**src/rtl/serial_axis_sequencer.sv**
```systemverilog
// rtl/serial_axis_sequencer.sv - single-byte command decoder, axis sample capture and framed reply sequencer
module serial_axis_sequencer #(
    parameter int         SETTLE_CYCLES = 1024,
    parameter int         BUSY_TIMEOUT  = 8,
    parameter logic [7:0] HEADER        = 8'hA5,
    parameter logic [7:0] NAK           = 8'h15
) (
    input  logic        CLK_50,
    input  logic        dly_rst,
    input  logic        rx_ready,
    input  logic [7:0]  rx_data,
    input  logic        tx_busy,
    output logic        tx_start,
    output logic [7:0]  tx_data,
    input  logic [15:0] sample,
    output logic [2:0]  dimension,
    output logic        busy,
    output logic        cmd_overflow,
    output logic [7:0]  frame_count
);
    localparam int SW = (SETTLE_CYCLES > 1) ? $clog2(SETTLE_CYCLES) : 1;
    localparam int TW = $clog2(BUSY_TIMEOUT + 1);
    localparam logic [SW-1:0] SETTLE_LAST  = SW'(SETTLE_CYCLES - 1);
    localparam logic [TW-1:0] TIMEOUT_LAST = TW'(BUSY_TIMEOUT - 1);

    typedef enum logic [3:0] {
        IDLE, SELECT, SETTLE, CAPTURE, LOAD, START, WAIT_HI, WAIT_LO, NEXT
    } stateT;

    stateT state, nextState;

    logic [SW-1:0] settleCnt;
    logic [TW-1:0] timeoutCnt;
    logic [2:0]    byteIdx;
    logic [7:0]    sampleL, sampleH;
    logic [1:0]    curAxis;
    logic          allAxes, nakFrame;
    logic          bufValid;
    logic [7:0]    bufData;

    logic          cmdValid, cmdKnown, cmdAll;
    logic [7:0]    cmdByte;
    logic [1:0]    cmdAxis;
    logic [7:0]    axisCode, checksum, frameByte;
    logic          lastByte, moreAxes;

    // A buffered command always takes priority over a fresh byte in IDLE.
    always_comb begin
        cmdValid = 1'b0;
        cmdByte  = rx_data;
        if (bufValid) begin
            cmdValid = 1'b1;
            cmdByte  = bufData;
        end else if (rx_ready) begin
            cmdValid = 1'b1;
        end
    end

    always_comb begin
        cmdKnown = 1'b1;
        cmdAxis  = 2'd0;
        cmdAll   = 1'b0;
        case (cmdByte)
            8'h78:   cmdAxis = 2'd0;
            8'h79:   cmdAxis = 2'd1;
            8'h7A:   cmdAxis = 2'd2;
            8'h61:   cmdAll  = 1'b1;
            default: cmdKnown = 1'b0;
        endcase
    end

    assign axisCode = 8'h78 + {6'd0, curAxis};
    assign checksum = axisCode ^ sampleL ^ sampleH;
    assign lastByte = nakFrame || (byteIdx == 3'd4);
    assign moreAxes = allAxes && (curAxis != 2'd2);

    always_comb begin
        frameByte = NAK;
        if (!nakFrame) begin
            case (byteIdx)
                3'd0:    frameByte = HEADER;
                3'd1:    frameByte = axisCode;
                3'd2:    frameByte = sampleL;
                3'd3:    frameByte = sampleH;
                default: frameByte = checksum;
            endcase
        end
    end

    always_ff @(posedge CLK_50 or posedge dly_rst) begin
        if (dly_rst) state <= IDLE;
        else         state <= nextState;
    end

    always_comb begin
        nextState = state;
        tx_start  = 1'b0;
        busy      = (state != IDLE);
        case (state)
            IDLE:    if (cmdValid) nextState = cmdKnown ? SELECT : LOAD;
            SELECT:  nextState = SETTLE;
            SETTLE:  if (settleCnt == '0) nextState = CAPTURE;
            CAPTURE: nextState = LOAD;
            LOAD:    if (!tx_busy) nextState = START;
            START: begin
                tx_start  = 1'b1;
                nextState = WAIT_HI;
            end
            WAIT_HI: begin
                if (tx_busy)                          nextState = WAIT_LO;
                else if (timeoutCnt == TIMEOUT_LAST)  nextState = NEXT;
            end
            WAIT_LO: if (!tx_busy) nextState = NEXT;
            NEXT: begin
                if (!lastByte)     nextState = LOAD;
                else if (moreAxes) nextState = SELECT;
                else               nextState = IDLE;
            end
            default: nextState = IDLE;
        endcase
    end

    always_ff @(posedge CLK_50 or posedge dly_rst) begin
        if (dly_rst) begin
            settleCnt    <= '0;
            timeoutCnt   <= '0;
            byteIdx      <= '0;
            sampleL      <= '0;
            sampleH      <= '0;
            curAxis      <= '0;
            allAxes      <= 1'b0;
            nakFrame     <= 1'b0;
            bufValid     <= 1'b0;
            bufData      <= '0;
            tx_data      <= '0;
            dimension    <= '0;
            cmd_overflow <= 1'b0;
            frame_count  <= '0;
        end else begin
            case (state)
                IDLE: begin
                    if (cmdValid) begin
                        curAxis  <= cmdAxis;
                        allAxes  <= cmdAll;
                        nakFrame <= !cmdKnown;
                        byteIdx  <= '0;
                    end
                end
                SELECT: begin
                    dimension <= {1'b0, curAxis};
                    settleCnt <= SETTLE_LAST;
                end
                SETTLE:  settleCnt <= settleCnt - SW'(1);
                CAPTURE: begin
                    sampleL <= sample[7:0];
                    sampleH <= sample[15:8];
                    byteIdx <= '0;
                end
                LOAD:    tx_data <= frameByte;
                START:   timeoutCnt <= '0;
                WAIT_HI: timeoutCnt <= timeoutCnt + TW'(1);
                NEXT: begin
                    if (!lastByte) begin
                        byteIdx <= byteIdx + 3'd1;
                    end else begin
                        frame_count <= frame_count + 8'd1;
                        if (moreAxes) curAxis <= curAxis + 2'd1;
                    end
                end
                default: ;
            endcase

            // Freeing the buffer and a new arrival in the same cycle refills it without loss.
            if (state == IDLE && bufValid) begin
                bufValid <= rx_ready;
                bufData  <= rx_data;
            end else if (rx_ready && state != IDLE) begin
                if (!bufValid) begin
                    bufValid <= 1'b1;
                    bufData  <= rx_data;
                end else begin
                    cmd_overflow <= 1'b1;
                end
            end
        end
    end
endmodule
```
**config.mk**
```make
export PLATFORM = asap7
export DESIGN_NAME = serial_axis_sequencer
export DESIGN_NICKNAME = d
export VERILOG_FILES = /design/src/rtl/serial_axis_sequencer.sv
export SDC_FILE = /design/constraint.sdc
export NUM_CORES = 1
export LEC_CHECK = 0
export BUFFER_PORTS_ARGS = -buffer_cell BUFx2_ASAP7_75t_R
export CELL_PAD_IN_SITES_DETAIL_PLACEMENT = 2
export CELL_PAD_IN_SITES_GLOBAL_PLACEMENT = 2
export CORE_ASPECT_RATIO = 0.6
export CORE_UTILIZATION = 37
export CORNER = TC
export CTS_BUF_LIST = BUFx4_ASAP7_75t_R
export DETAILED_ROUTE_END_ITERATION = 10
export PLACE_DENSITY_LB_ADDON = 0.1
export SLEW_MARGIN = 20
export SYNTH_ARGS = -nofsm -noshare
export SYNTH_HDL_FRONTEND = slang
export SYNTH_SLANG_ARGS = --single-unit
```
**constraint.sdc**
```tcl
# times in ps, capacitances in fF
create_clock -name CLK_50 -period 280 [get_ports CLK_50]
set_clock_uncertainty 10 [all_clocks]
set_input_delay 14 -clock CLK_50 [delete_from_list [all_inputs] [get_ports CLK_50]]
set_output_delay 14 -clock CLK_50 [all_outputs]
set_load 0.5 [all_outputs]
```
==> impl_metrics.csv, run 1 <==
group,metric,value,unit
run_status,status,"complete, but fails checks",
run_status,violations,"negative setup slack",
routing,wl_per_cell,2.135,um
critical_path,path_buf_inv,1,
floorplan,ios,50,
clocking,cts_max_level,3,
routing,first_iter_violations,79,
logic_synthesis,synth_ff_type,"DFFASRHQNx1",
clocking,cts.clk_slew.worst_paths,23,ps
routing,routed_wirelength,1.565,mm
critical_path,cp-end-kind,"flop",
min_path,hold_path_class,"in2reg",
floorplan,dieArea,215.1,um^2
floorplan,fp-row-count,35,
placed_design,dp_hpwl,1.021,mm
grt,grt_usage,8.748,%
cells_and_area,area_delta_synth_final,35.69,%
sta,setup_slack,-12.92,ps
cells_and_area,nets,686,
logic_synthesis,synth-async-reset-ratio,100.0,%
routing,m2_length,712,um
clocking,clock_latency,64,ps
logic_synthesis,synth-xor-area-share,6.344,%
sta,max_freq,3.414,GHz
sta,tns,-49.35,ps
routing,first_pass_iters,3,
critical_path,critPathLaunchType,"flop",
floorplan,initial_core_util,38.43,%
power_and_ir_drop,p_leak,0.06445,uW
logic_synthesis,yosys.area_share.simple,22.16,%
logic_synthesis,synth_adder_area_share,0.2230,%
logic_synthesis,synth-compound-area-share,19.58,%
sta,slew_viol_final,0,
sta,finalHoldViolCount,0,
grt,grt_max_degree,33,
power_and_ir_drop,total_power,1650,uW
cells_and_area,antenna_cells,0,
floorplan,core-area,153.1,um^2
logic_synthesis,ys_types,38,
sta,tightest_slew,101.2,ps
sta,period_needed,292.9,ps
routing,drtAntennaViolNets,0,
logic_synthesis,yosysTopAreaCell,"DFFASRHQNx1",
routing,routed-via-count,4803,
routing,via_per_inst,6.553,
logic_synthesis,ys_ff_latch,69,
routing,drc,0,
placed_design,preCtsSetupSlack,-16.26,ps
clocking,cts_buffers,9,
logic_synthesis,seq_area_frac_synth,44.46,%
clocking,cts_tree,"built",
sta,max_slew_margin,68.37,%
placed_design,gp_congestion,0.5457,
logic_synthesis,synth_cells,410,
critical_path,crit_chain,"BUFx3 -> NAND2x2 -> OR3x1 -> OR5x1 -> OR4x1 -> XNOR2x1",
clocking,cts_root_buffer,"BUFx4",
cells_and_area,fin_util,52.14,%
critical_path,critical-path-top-delay-family,"simple AND/OR/NAND/NOR gates",
grt,grt_pass1_vias,4625,
critical_path,max_stage_delay,71,ps
cells_and_area,layout_common_cells,"127 x BUFx2, 69 x DFFASRHQNx1, 69 x TIEHIx1, 48 x BUFx3",
routing,wl_m3,719,um
power_and_ir_drop,p_per_area,20660,nW/um^2
grt,grt_pass1_wl,2.423,mm
sta,rsz0062_at_grt,"yes",
power_and_ir_drop,vdd_drop_max,6.445,mV
logic_synthesis,yosysTopAreaCellShare,44.46,%
logic_synthesis,synthTopCellsByArea,"DFFASRHQNx1 44%, OA21x2 7.3%, NAND2x1 6.2%",
routing,dr_wl_m4,108,um
flow_run,maxCapViolCount,0,
cells_and_area,final_layout_size_suffix_gt1_share,48.42,%
cells_and_area,fin_area,79.83,um^2
critical_path,crit_path_max_fanout,4,
placed_design,port_buffers,48,
grt,grt-ovfl-total,0,
sta,setup-violations-final,11,
logic_synthesis,ys.warnings.count,1,
floorplan,die_height,11.77,um
cells_and_area,final_common_cell,"BUFx2",
critical_path,required,315,ps
sta,finalCritPeriodShare,104.6,%
logic_synthesis,syn_area_per_cell,0.1435,um^2
logic_synthesis,synthesis.area,58.83,um^2
placed_design,post_dp_cell_area,69.26,um^2
clocking,clock_path_buffers,2,
clocking,clkSinkCount,69,
critical_path,crit_arrival,328,ps
logic_synthesis,synth_comb_area_leader,"simple AND/OR/NAND/NOR gates",
critical_path,critPathSlowestCell,"DFFASRHQNx1",
critical_path,path_class,"reg2reg",
floorplan,die_x,18.28,um
-- metrics by stage --
step / instances / hold WS [ps]
2_1_floorplan: 478 / 13.74
3_5_place_dp: 614 / 31.43
3_3_place_gp: 614 / 31.14
4_1_cts: 719 / 1.968
5_1_grt: 733 / 4.108
6_report: 733 / 3.486
-- area by class of cell --
| class | count | area [um^2] |
|---|---|---|
| fillers | 1057 | 73.26 |
| multi-input cells | 270 | 29.23 |
| flip-flops and latches | 69 | 26.16 |
| repair buffers | 189 | 15.67 |
| tie cells | 70 | 3.062 |
| inverters | 49 | 2.231 |
| well taps | 70 | 2.041 |
| clock buffers | 9 | 0.9185 |
| clock inverters | 7 | 0.5103 |
-- worst reg2reg max path: stages, from the launching register on --
cell         delay (ps)
DFFASRHQNx1          71
BUFx3                27
NAND2x2               9
OR3x1                32
OR5x1                62
OR4x1                50
XNOR2x1              15
-- power by group --
group / internal (uW) / switching [uW] / leakage (uW)
Combinational: 535 / 421 / 0.0506
Clock: 67.3 / 114 / 0.00161
Sequential: 408 / 104 / 0.0122
Total: 1010 / 639 / 0.0644
-- final timing paths --
| check | from | end | slack, ps | depth (start not counted) |
|---|---|---|---|---|
| setup / recovery | state[1]$_DFFE_PP0P_ | frame_count[7]$_DFFE_PP0P_ | -13 | 6 |
| hold / removal | rx_ready | nakFrame$_DFFE_PP0P_ | 3 | 5 |
| setup reg to reg | state[1]$_DFFE_PP0P_ | frame_count[7]$_DFFE_PP0P_ | -13 | 6 |
| hold reg to reg | cmd_overflow$_DFFE_PP0P_ | cmd_overflow$_DFFE_PP0P_ | 46 | 1 |
| max in group asynchronous | dly_rst | byteIdx[0]$_DFFE_PP0P_ | 191 | 6 |
| min in group asynchronous | dly_rst | tx_data[4]$_DFFE_PP0P_ | 16 | 6 |
-- layer usage --
metal	share of wire (%)	global-route usage, %
M2	45	22.20
M3	46	16.50
M4	6.9	2.573
M5	1.5	1.474
M6	0	0
M7	0	0
-- what timing repair did --
item,in CTS,in global routing
setup buffers,9,12
pin swaps,9,12
cloned,0,3
endpoints found under the hold margin,52,0
hold buffers,80,0
resized for setup,9,19
setup endpoints to repair,16,39
-- cell families (layout without fill, tap and decap cells) --
group | Yosys count | count (layout)
AND/OR/NAND/NOR | 140 | 140
buffers and inverters | 70 | 254
flip-flops | 69 | 69
AO/OA/AOI/OAI | 105 | 106
other | 2 | 70
adder cells (fa/ha/maj) | 1 | 1
XOR/XNOR | 23 | 23
-- state kept, by name (all words and copies together) (netlist names) --
| signal | count |
|---|---|
| dimension | 2 |
| frame_count | 8 |
| sampleH | 8 |
| bufValid | 1 |
| settleCnt | 10 |
| nakFrame | 1 |
| state | 4 |
| timeoutCnt | 4 |
| curAxis | 2 |
| bufData | 8 |
| allAxes | 1 |
| sampleL | 8 |
| tx_data | 8 |
| cmd_overflow | 1 |
| byteIdx | 3 |
-- synth_stat cells, types with 4 or more instances --
| cell type | instances |
|---|---|
| BUFx6f | 5 |
| OA211x2 | 7 |
| AND4x1 | 13 |
| AOI21x1 | 7 |
| XNOR2x2 | 13 |
| OR4x1 | 5 |
| AND5x1 | 4 |
| INVx1 | 46 |
| OA21x2 | 42 |
| AND2x2 | 13 |
| BUFx2 | 12 |
| OR2x2 | 12 |
| AND3x1 | 16 |
| AO21x1 | 22 |
| XOR2x2 | 7 |
| DFFASRHQNx1 | 69 |
| NAND2x1 | 42 |
| AO221x1 | 4 |
| OR3x1 | 18 |
| NOR2x1 | 9 |
| OAI21x1 | 12 |
Note: power is estimated with default switching activity, not from simulation.
==> run 2, diff against run 1 <==
--- a/config.mk
+++ b/config.mk
@@ -6,10 +6,10 @@
 export NUM_CORES = 1
 export LEC_CHECK = 0
 export BUFFER_PORTS_ARGS = -buffer_cell BUFx2_ASAP7_75t_R
-export CELL_PAD_IN_SITES_DETAIL_PLACEMENT = 2
-export CELL_PAD_IN_SITES_GLOBAL_PLACEMENT = 2
+export CELL_PAD_IN_SITES_DETAIL_PLACEMENT = 1
+export CELL_PAD_IN_SITES_GLOBAL_PLACEMENT = 1
 export CORE_ASPECT_RATIO = 0.6
-export CORE_UTILIZATION = 37
+export CORE_UTILIZATION = 40
 export CORNER = TC
 export CTS_BUF_LIST = BUFx4_ASAP7_75t_R
 export DETAILED_ROUTE_END_ITERATION = 10
==> run 2 against run 1 <==
The run still ends with negative setup slack unresolved. Critical path depth increased by 1. Final area shrank 1.9%. Sequential power fell by 0.8%. Largest cell class unchanged. Hold slack gained 0.26 ps.
==> impl_metrics.csv, run 2 (same netlist as run 1, synthesis figures left out) <==
group,metric,value,unit
run_status,status,"complete, but fails checks",
run_status,violations,"negative setup slack",
routing,highest_layer,"M5",
grt,grt-ovfl-total,0,
sta,holdWs,3.746,ps
critical_path,path_class,"reg2reg",
cells_and_area,final_common_cell,"BUFx2",
grt,grt_max_degree,70,
critical_path,crit_path_max_fanout,10,
placed_design,preCtsSetupSlack,-4.000,ps
critical_path,r2r-end,"frame_count[3]$_DFFE_PP0P_",
clocking,clkSinkCount,69,
placed_design,port_buffers,48,
sta,finalHoldViolCount,0,
floorplan,fp-row-count,34,
clocking,clock_path_buffers,2,
min_path,hold_path_class,"in2async",
cells_and_area,antenna_cells,0,
critical_path,reg2reg_slack,-10,ps
critical_path,startpoint,"state[0]$_DFFE_PP0P_",
cells_and_area,final_layout_size_suffix_gt1_share,47.55,%
critical_path,crit_arrival,326,ps
cells_and_area,fin_util,54.66,%
placed_design,gp_congestion,0.5570,
sta,slew_viol_final,0,
sta,finalCritPeriodShare,103.5,%
routing,via_per_inst,6.557,
clocking,cts_root_buffer,"BUFx4",
cells_and_area,largest_reg_flops,10,
routing,routed_wirelength,1.398,mm
routing,routed-via-count,4734,
floorplan,core-area,143.3,um^2
cells_and_area,layout_common_cells,"126 x BUFx2, 69 x DFFASRHQNx1, 69 x TIEHIx1, 45 x BUFx3, 44 x INVx1",
power_and_ir_drop,p_per_area,20460,nW/um^2
routing,drtAntennaViolNets,0,
grt,grt_pass1_wl,2.171,mm
clocking,cts_tree,"built",
critical_path,required,316,ps
clocking,cts_max_level,3,
routing,wl_m3,635,um
clocking,cts_buffers,9,
sta,tightest_slew,129.0,ps
power_and_ir_drop,p_leak,0.06204,uW
floorplan,dieArea,201.2,um^2
sta,setup_slack,-9.692,ps
power_and_ir_drop,total_power,1602,uW
critical_path,cp-end-kind,"flop",
cells_and_area,regMostFlops,"settleCnt",
grt,grt_usage,8.561,%
routing,wl_per_cell,1.936,um
routing,first_iter_violations,97,
floorplan,initial_core_util,41.06,%
power_and_ir_drop,vdd_drop_max,6.449,mV
clocking,clock_latency,63,ps
clocking,cts.clk_slew.worst_paths,25,ps
critical_path,reg2reg_from,"state[0]$_DFFE_PP0P_",
sta,period_needed,289.7,ps
flow_run,maxCapViolCount,0,
routing,dr_wl_m4,99,um
routing,first_pass_iters,4,
grt,grt_pass1_vias,4402,
sta,rsz0062_at_grt,"yes",
sta,setup-violations-final,23,
routing,m2_length,634,um
routing,drc,0,
floorplan,die_height,11.39,um
cells_and_area,area_delta_synth_final,33.11,%
critical_path,reg2reg_depth,7,
floorplan,ios,50,
critical_path,critPathLaunchType,"flop",
floorplan,die_x,17.66,um
placed_design,dp_hpwl,920.4,um
cells_and_area,nets,677,
sta,max_slew_margin,59.69,%
sta,max_freq,3.452,GHz
-- run 2: cell types whose count changed in the layout (fill, tap and decap cells not counted), moves of 2 or more --
cell,previous run,this run
INVx2,9,7
NAND2x2,4,1
NAND2x1,38,41
BUFx4,9,13
BUFx3,48,45
BUFx6f,12,5
-- run 2: worst max-delay path, cell delays in order, from the launching register on --
cell and delay, ps:
DFFASRHQNx1 78, BUFx3 28, INVx2 7, OR3x1 32, BUFx3 31, OR4x1 47
OAI21x1 15, AND2x2 22
-- run 2: layout make-up --
type	count	area, um^2
multi-input combinational	270	29.04
clock buffer	11	1.123
fill	1064	64.95
inverter	49	2.216
tap	68	1.983
clock inverter	5	0.3499
timing repair buffer	180	14.38
sequential	69	26.16
tie	70	3.062
-- run 2: metal layers --
layer  up-vias  GRT usage (%)
M1        1796              -
M5           0          1.759
M6           0              0
M7           -              0
M3         206          15.56
M2        2693          22.23
M4          39          2.472
-- run 2: power by group --
part           switching (uW)  total, uW  internal, uW  leakage (uW)
Combinational             404        910           507        0.0481
Sequential               99.8        508           408        0.0122
Clock                     107        184          76.6       0.00167
-- run 2: repair_timing --
action,in CTS,in global routing
hold endpoints to repair,98,0
endpoints found under the setup margin,16,45
pin swaps,2,7
hold buffers,79,0
gates cloned,0,3
setup buffers,4,7
resized for setup,4,14
-- run 2: worst max path at each step --
stage / to / slack (ps) / cells past startpoint
6_report: frame_count[3]$_DFFE_PP0P_ / -10 / 7
5_1_grt: frame_count[3]$_DFFE_PP0P_ / -16 / 7
4_1_cts: busy / -9 / 5
3_5_place_dp: byteIdx[0]$_DFFE_PP0P_ / -4 / 6
3_3_place_gp: bufData[0]$_DFFE_PP0P_ / -1 / 5
2_1_floorplan: settleCnt[8]$_DFFE_PP0P_ / 2 / 6
-- run 2: metrics by stage --
stage          cell area [um^2]  instances  TNS [ps]
2_1_floorplan             61.99        478         0
3_3_place_gp              69.17        613    -6.863
3_5_place_dp              69.17        613    -20.41
4_1_cts                   76.84        712    -55.06
5_1_grt                   78.31        722    -315.8
6_report                  78.31        722    -133.6
==> run 3, diff against run 2 <==
--- a/config.mk
+++ b/config.mk
@@ -5,7 +5,7 @@
 export SDC_FILE = /design/constraint.sdc
 export NUM_CORES = 1
 export LEC_CHECK = 0
-export BUFFER_PORTS_ARGS = -buffer_cell BUFx2_ASAP7_75t_R
+export ABC_AREA = 0
 export CELL_PAD_IN_SITES_DETAIL_PLACEMENT = 1
 export CELL_PAD_IN_SITES_GLOBAL_PLACEMENT = 1
 export CORE_ASPECT_RATIO = 0.6
@@ -13,6 +13,7 @@
 export CORNER = TC
 export CTS_BUF_LIST = BUFx4_ASAP7_75t_R
 export DETAILED_ROUTE_END_ITERATION = 10
+export DONT_BUFFER_PORTS = 1
 export PLACE_DENSITY_LB_ADDON = 0.1
 export SLEW_MARGIN = 20
 export SYNTH_ARGS = -nofsm -noshare
==> run 3 against run 2 <==
The run still ends with negative setup slack unresolved. Maximum frequency increased by 1.4%. Sequential power about the same. Clock-buffer cell count decreased by 1. Register-to-register slack improved by 4 ps. Wire length increased by 1.7%. Via count decreased by 1.8%. Sequential share of layout area increased by 0.84 points. First-iteration DRC count increased by 6.2%. Core utilization decreased by 1.3 points. Final area decreased by 2.4%. Worst setup slack improved by 4.0 ps. Critical endpoint is now bufData[6]$_DFFE_PP0P_.
==> impl_metrics.csv, run 3 (same netlist as run 1, synthesis figures left out) <==
group,metric,value,unit
run_status,status,"complete, but fails checks",
run_status,violations,"negative setup slack",
min_path,hold_path_class,"in2reg",
floorplan,die_x,17.66,um
clocking,cts_tree,"built",
clocking,cts_buffers,9,
clocking,clkSinkCount,69,
floorplan,core-area,143.3,um^2
critical_path,reg2reg_slack,-6,ps
routing,first_pass_iters,4,
critical_path,required,316,ps
sta,max_slew_margin,60.08,%
cells_and_area,layout_common_cells,"109 x BUFx2, 69 x DFFASRHQNx1, 69 x TIEHIx1, 44 x BUFx3",
grt,top_usage_layer,"M2",
clocking,cts_max_level,3,
power_and_ir_drop,p_per_area,20540,nW/um^2
sta,max_freq,3.500,GHz
grt,grt-ovfl-total,0,
routing,via_per_inst,6.631,
grt,grt.m4_usage,2.729,%
placed_design,dp_hpwl,936.5,um
grt,grt_max_degree,33,
routing,drtAntennaViolNets,0,
sta,tns,-24.38,ps
routing,m2_length,643,um
routing,dr_wl_m4,103,um
placed_design,port_buffers,0,
grt,grt_pass1_vias,4420,
floorplan,ios,50,
flow_run,maxCapViolCount,0,
critical_path,crit_path_max_fanout,8,
critical_path,path_class,"reg2reg",
floorplan,dieArea,201.2,um^2
routing,routed-via-count,4648,
sta,slew_viol_final,0,
floorplan,fp-row-count,34,
grt,gr-usage-m3,17.10,%
grt,grt_pass1_wl,2.259,mm
critical_path,crit_chain,"BUFx3 -> AND4x2 -> INVx2 -> OA21x2 -> NAND2x1 -> OA21x2",
cells_and_area,largest_reg_flops,10,
routing,drc,0,
cells_and_area,fillers,1028,
critical_path,critPathSlowestCell,"DFFASRHQNx1",
cells_and_area,nets,656,
sta,finalCritPeriodShare,102.0,%
power_and_ir_drop,vdd_drop_max,5.939,mV
clocking,clock_latency,65,ps
cells_and_area,regMostFlops,"settleCnt",
floorplan,die_height,11.39,um
routing,wl_m3,643,um
sta,setup-violations-final,10,
sta,setup_slack,-5.715,ps
cells_and_area,antenna_cells,0,
critical_path,critPathLaunchType,"flop",
grt,grt_usage,9.043,%
sta,period_needed,285.7,ps
floorplan,initial_core_util,41.06,%
sta,tightest_slew,127.8,ps
sta,finalHoldViolCount,0,
critical_path,max_stage_delay,75,ps
clocking,clock_path_buffers,2,
cells_and_area,fin_util,53.33,%
routing,routed_wirelength,1.422,mm
cells_and_area,area_delta_synth_final,29.86,%
clocking,cts.clk_slew.worst_paths,24,ps
power_and_ir_drop,p_leak,0.05870,uW
clocking,cts_root_buffer,"BUFx4",
critical_path,cp_common_cell,"OA21x2",
sta,rsz0062_at_grt,"yes",
placed_design,gp_congestion,0.5686,
cells_and_area,final_common_cell,"BUFx2",
cells_and_area,final_layout_size_suffix_gt1_share,45.18,%
routing,wl_per_cell,2.029,um
grt,grt_util_m2,22.76,%
critical_path,crit_arrival,322,ps
routing,first_iter_violations,103,
critical_path,cp-end-kind,"flop",
[run 3: cell types whose count changed in the layout (fill, tap and decap cells not counted), sizes merged]
| cell | previous run | this run |
|---|---|---|
| BUF | 191 | 169 |
| INV | 54 | 55 |
[run 3: final cells by class]
class	instances	area (um^2)	area share, %
Tap cell	68	1.983	2.595
Clock inverter	6	0.4666	0.6107
Tie cell	70	3.062	4.008
Clock buffer	10	1.021	1.336
Timing Repair Buffer	159	12.64	16.55
Sequential cell	69	26.16	34.24
Inverter	49	2.231	2.920
Multi-Input combinational cell	270	28.84	37.75
[run 3: what timing repair did]
action                                  CTS  global route
setup buffers                             2             6
hold endpoints to repair                 63             0
pin swaps                                 5             4
gates cloned                              1             0
endpoints found under the setup margin   12            33
hold buffers                            109             0
resized for setup                         1             7
[run 3: per-layer routing]
layer	part of all wire, %	vias to the layer above
M7	0	-
M6	0	0
M5	2.2	0
M4	7.2	37
M3	45	212
M2	45	2644
M1	-	1755
[run 3: worst paths after layout]
check                                            end  cells past startpoint                     start
max                           bufData[6]$_DFFE_PP0P_                      6      state[0]$_DFFE_PP0P_
min                           curAxis[0]$_DFFE_PP0P_                      4                rx_data[6]
max reg2reg                   bufData[6]$_DFFE_PP0P_                      6      state[0]$_DFFE_PP0P_
min reg2reg                 cmd_overflow$_DFFE_PP0P_                      1  cmd_overflow$_DFFE_PP0P_
max in group asynchronous  timeoutCnt[0]$_DFFE_PP0P_                      6                   dly_rst
min in group asynchronous     sampleH[1]$_DFFE_PP0P_                      6                   dly_rst
[run 3: power by group]
part | switching [uW] | leakage [uW] | total (uW) | internal (uW)
combinational | 393 | 0.0448 | 872 | 479
sequential | 103 | 0.0122 | 511 | 408
clock | 114 | 0.00171 | 187 | 72.9
total | 609 | 0.0587 | 1570 | 960
[run 3: worst max-delay path: cells and delay by family, from the launching register on]
kind                   cells  cell delay [ps]
DFF                        1               75
AOI/OAI and AO/OA          2               67
and+or+nand+nor            2               67
buffers and inverters      2               48
[run 3: per-stage QoR]
| stage | std cells | power, uW | area [um^2] | setup slack, ps | hold slack (ps) |
|---|---|---|---|---|---|
| floorplan | 478 | 1187 | 61.99 | 1.690 | 13.74 |
| global placement | 567 | 1306 | 65.84 | -3.647 | 14.76 |
| detailed placement | 567 | 1314 | 65.84 | -9.747 | 14.90 |
| CTS | 695 | 1539 | 75.57 | -3.384 | 0.2939 |
| global route | 701 | 1627 | 76.40 | -10.20 | 0.6680 |
| finish | 701 | 1569 | 76.40 | -5.715 | 1.087 |
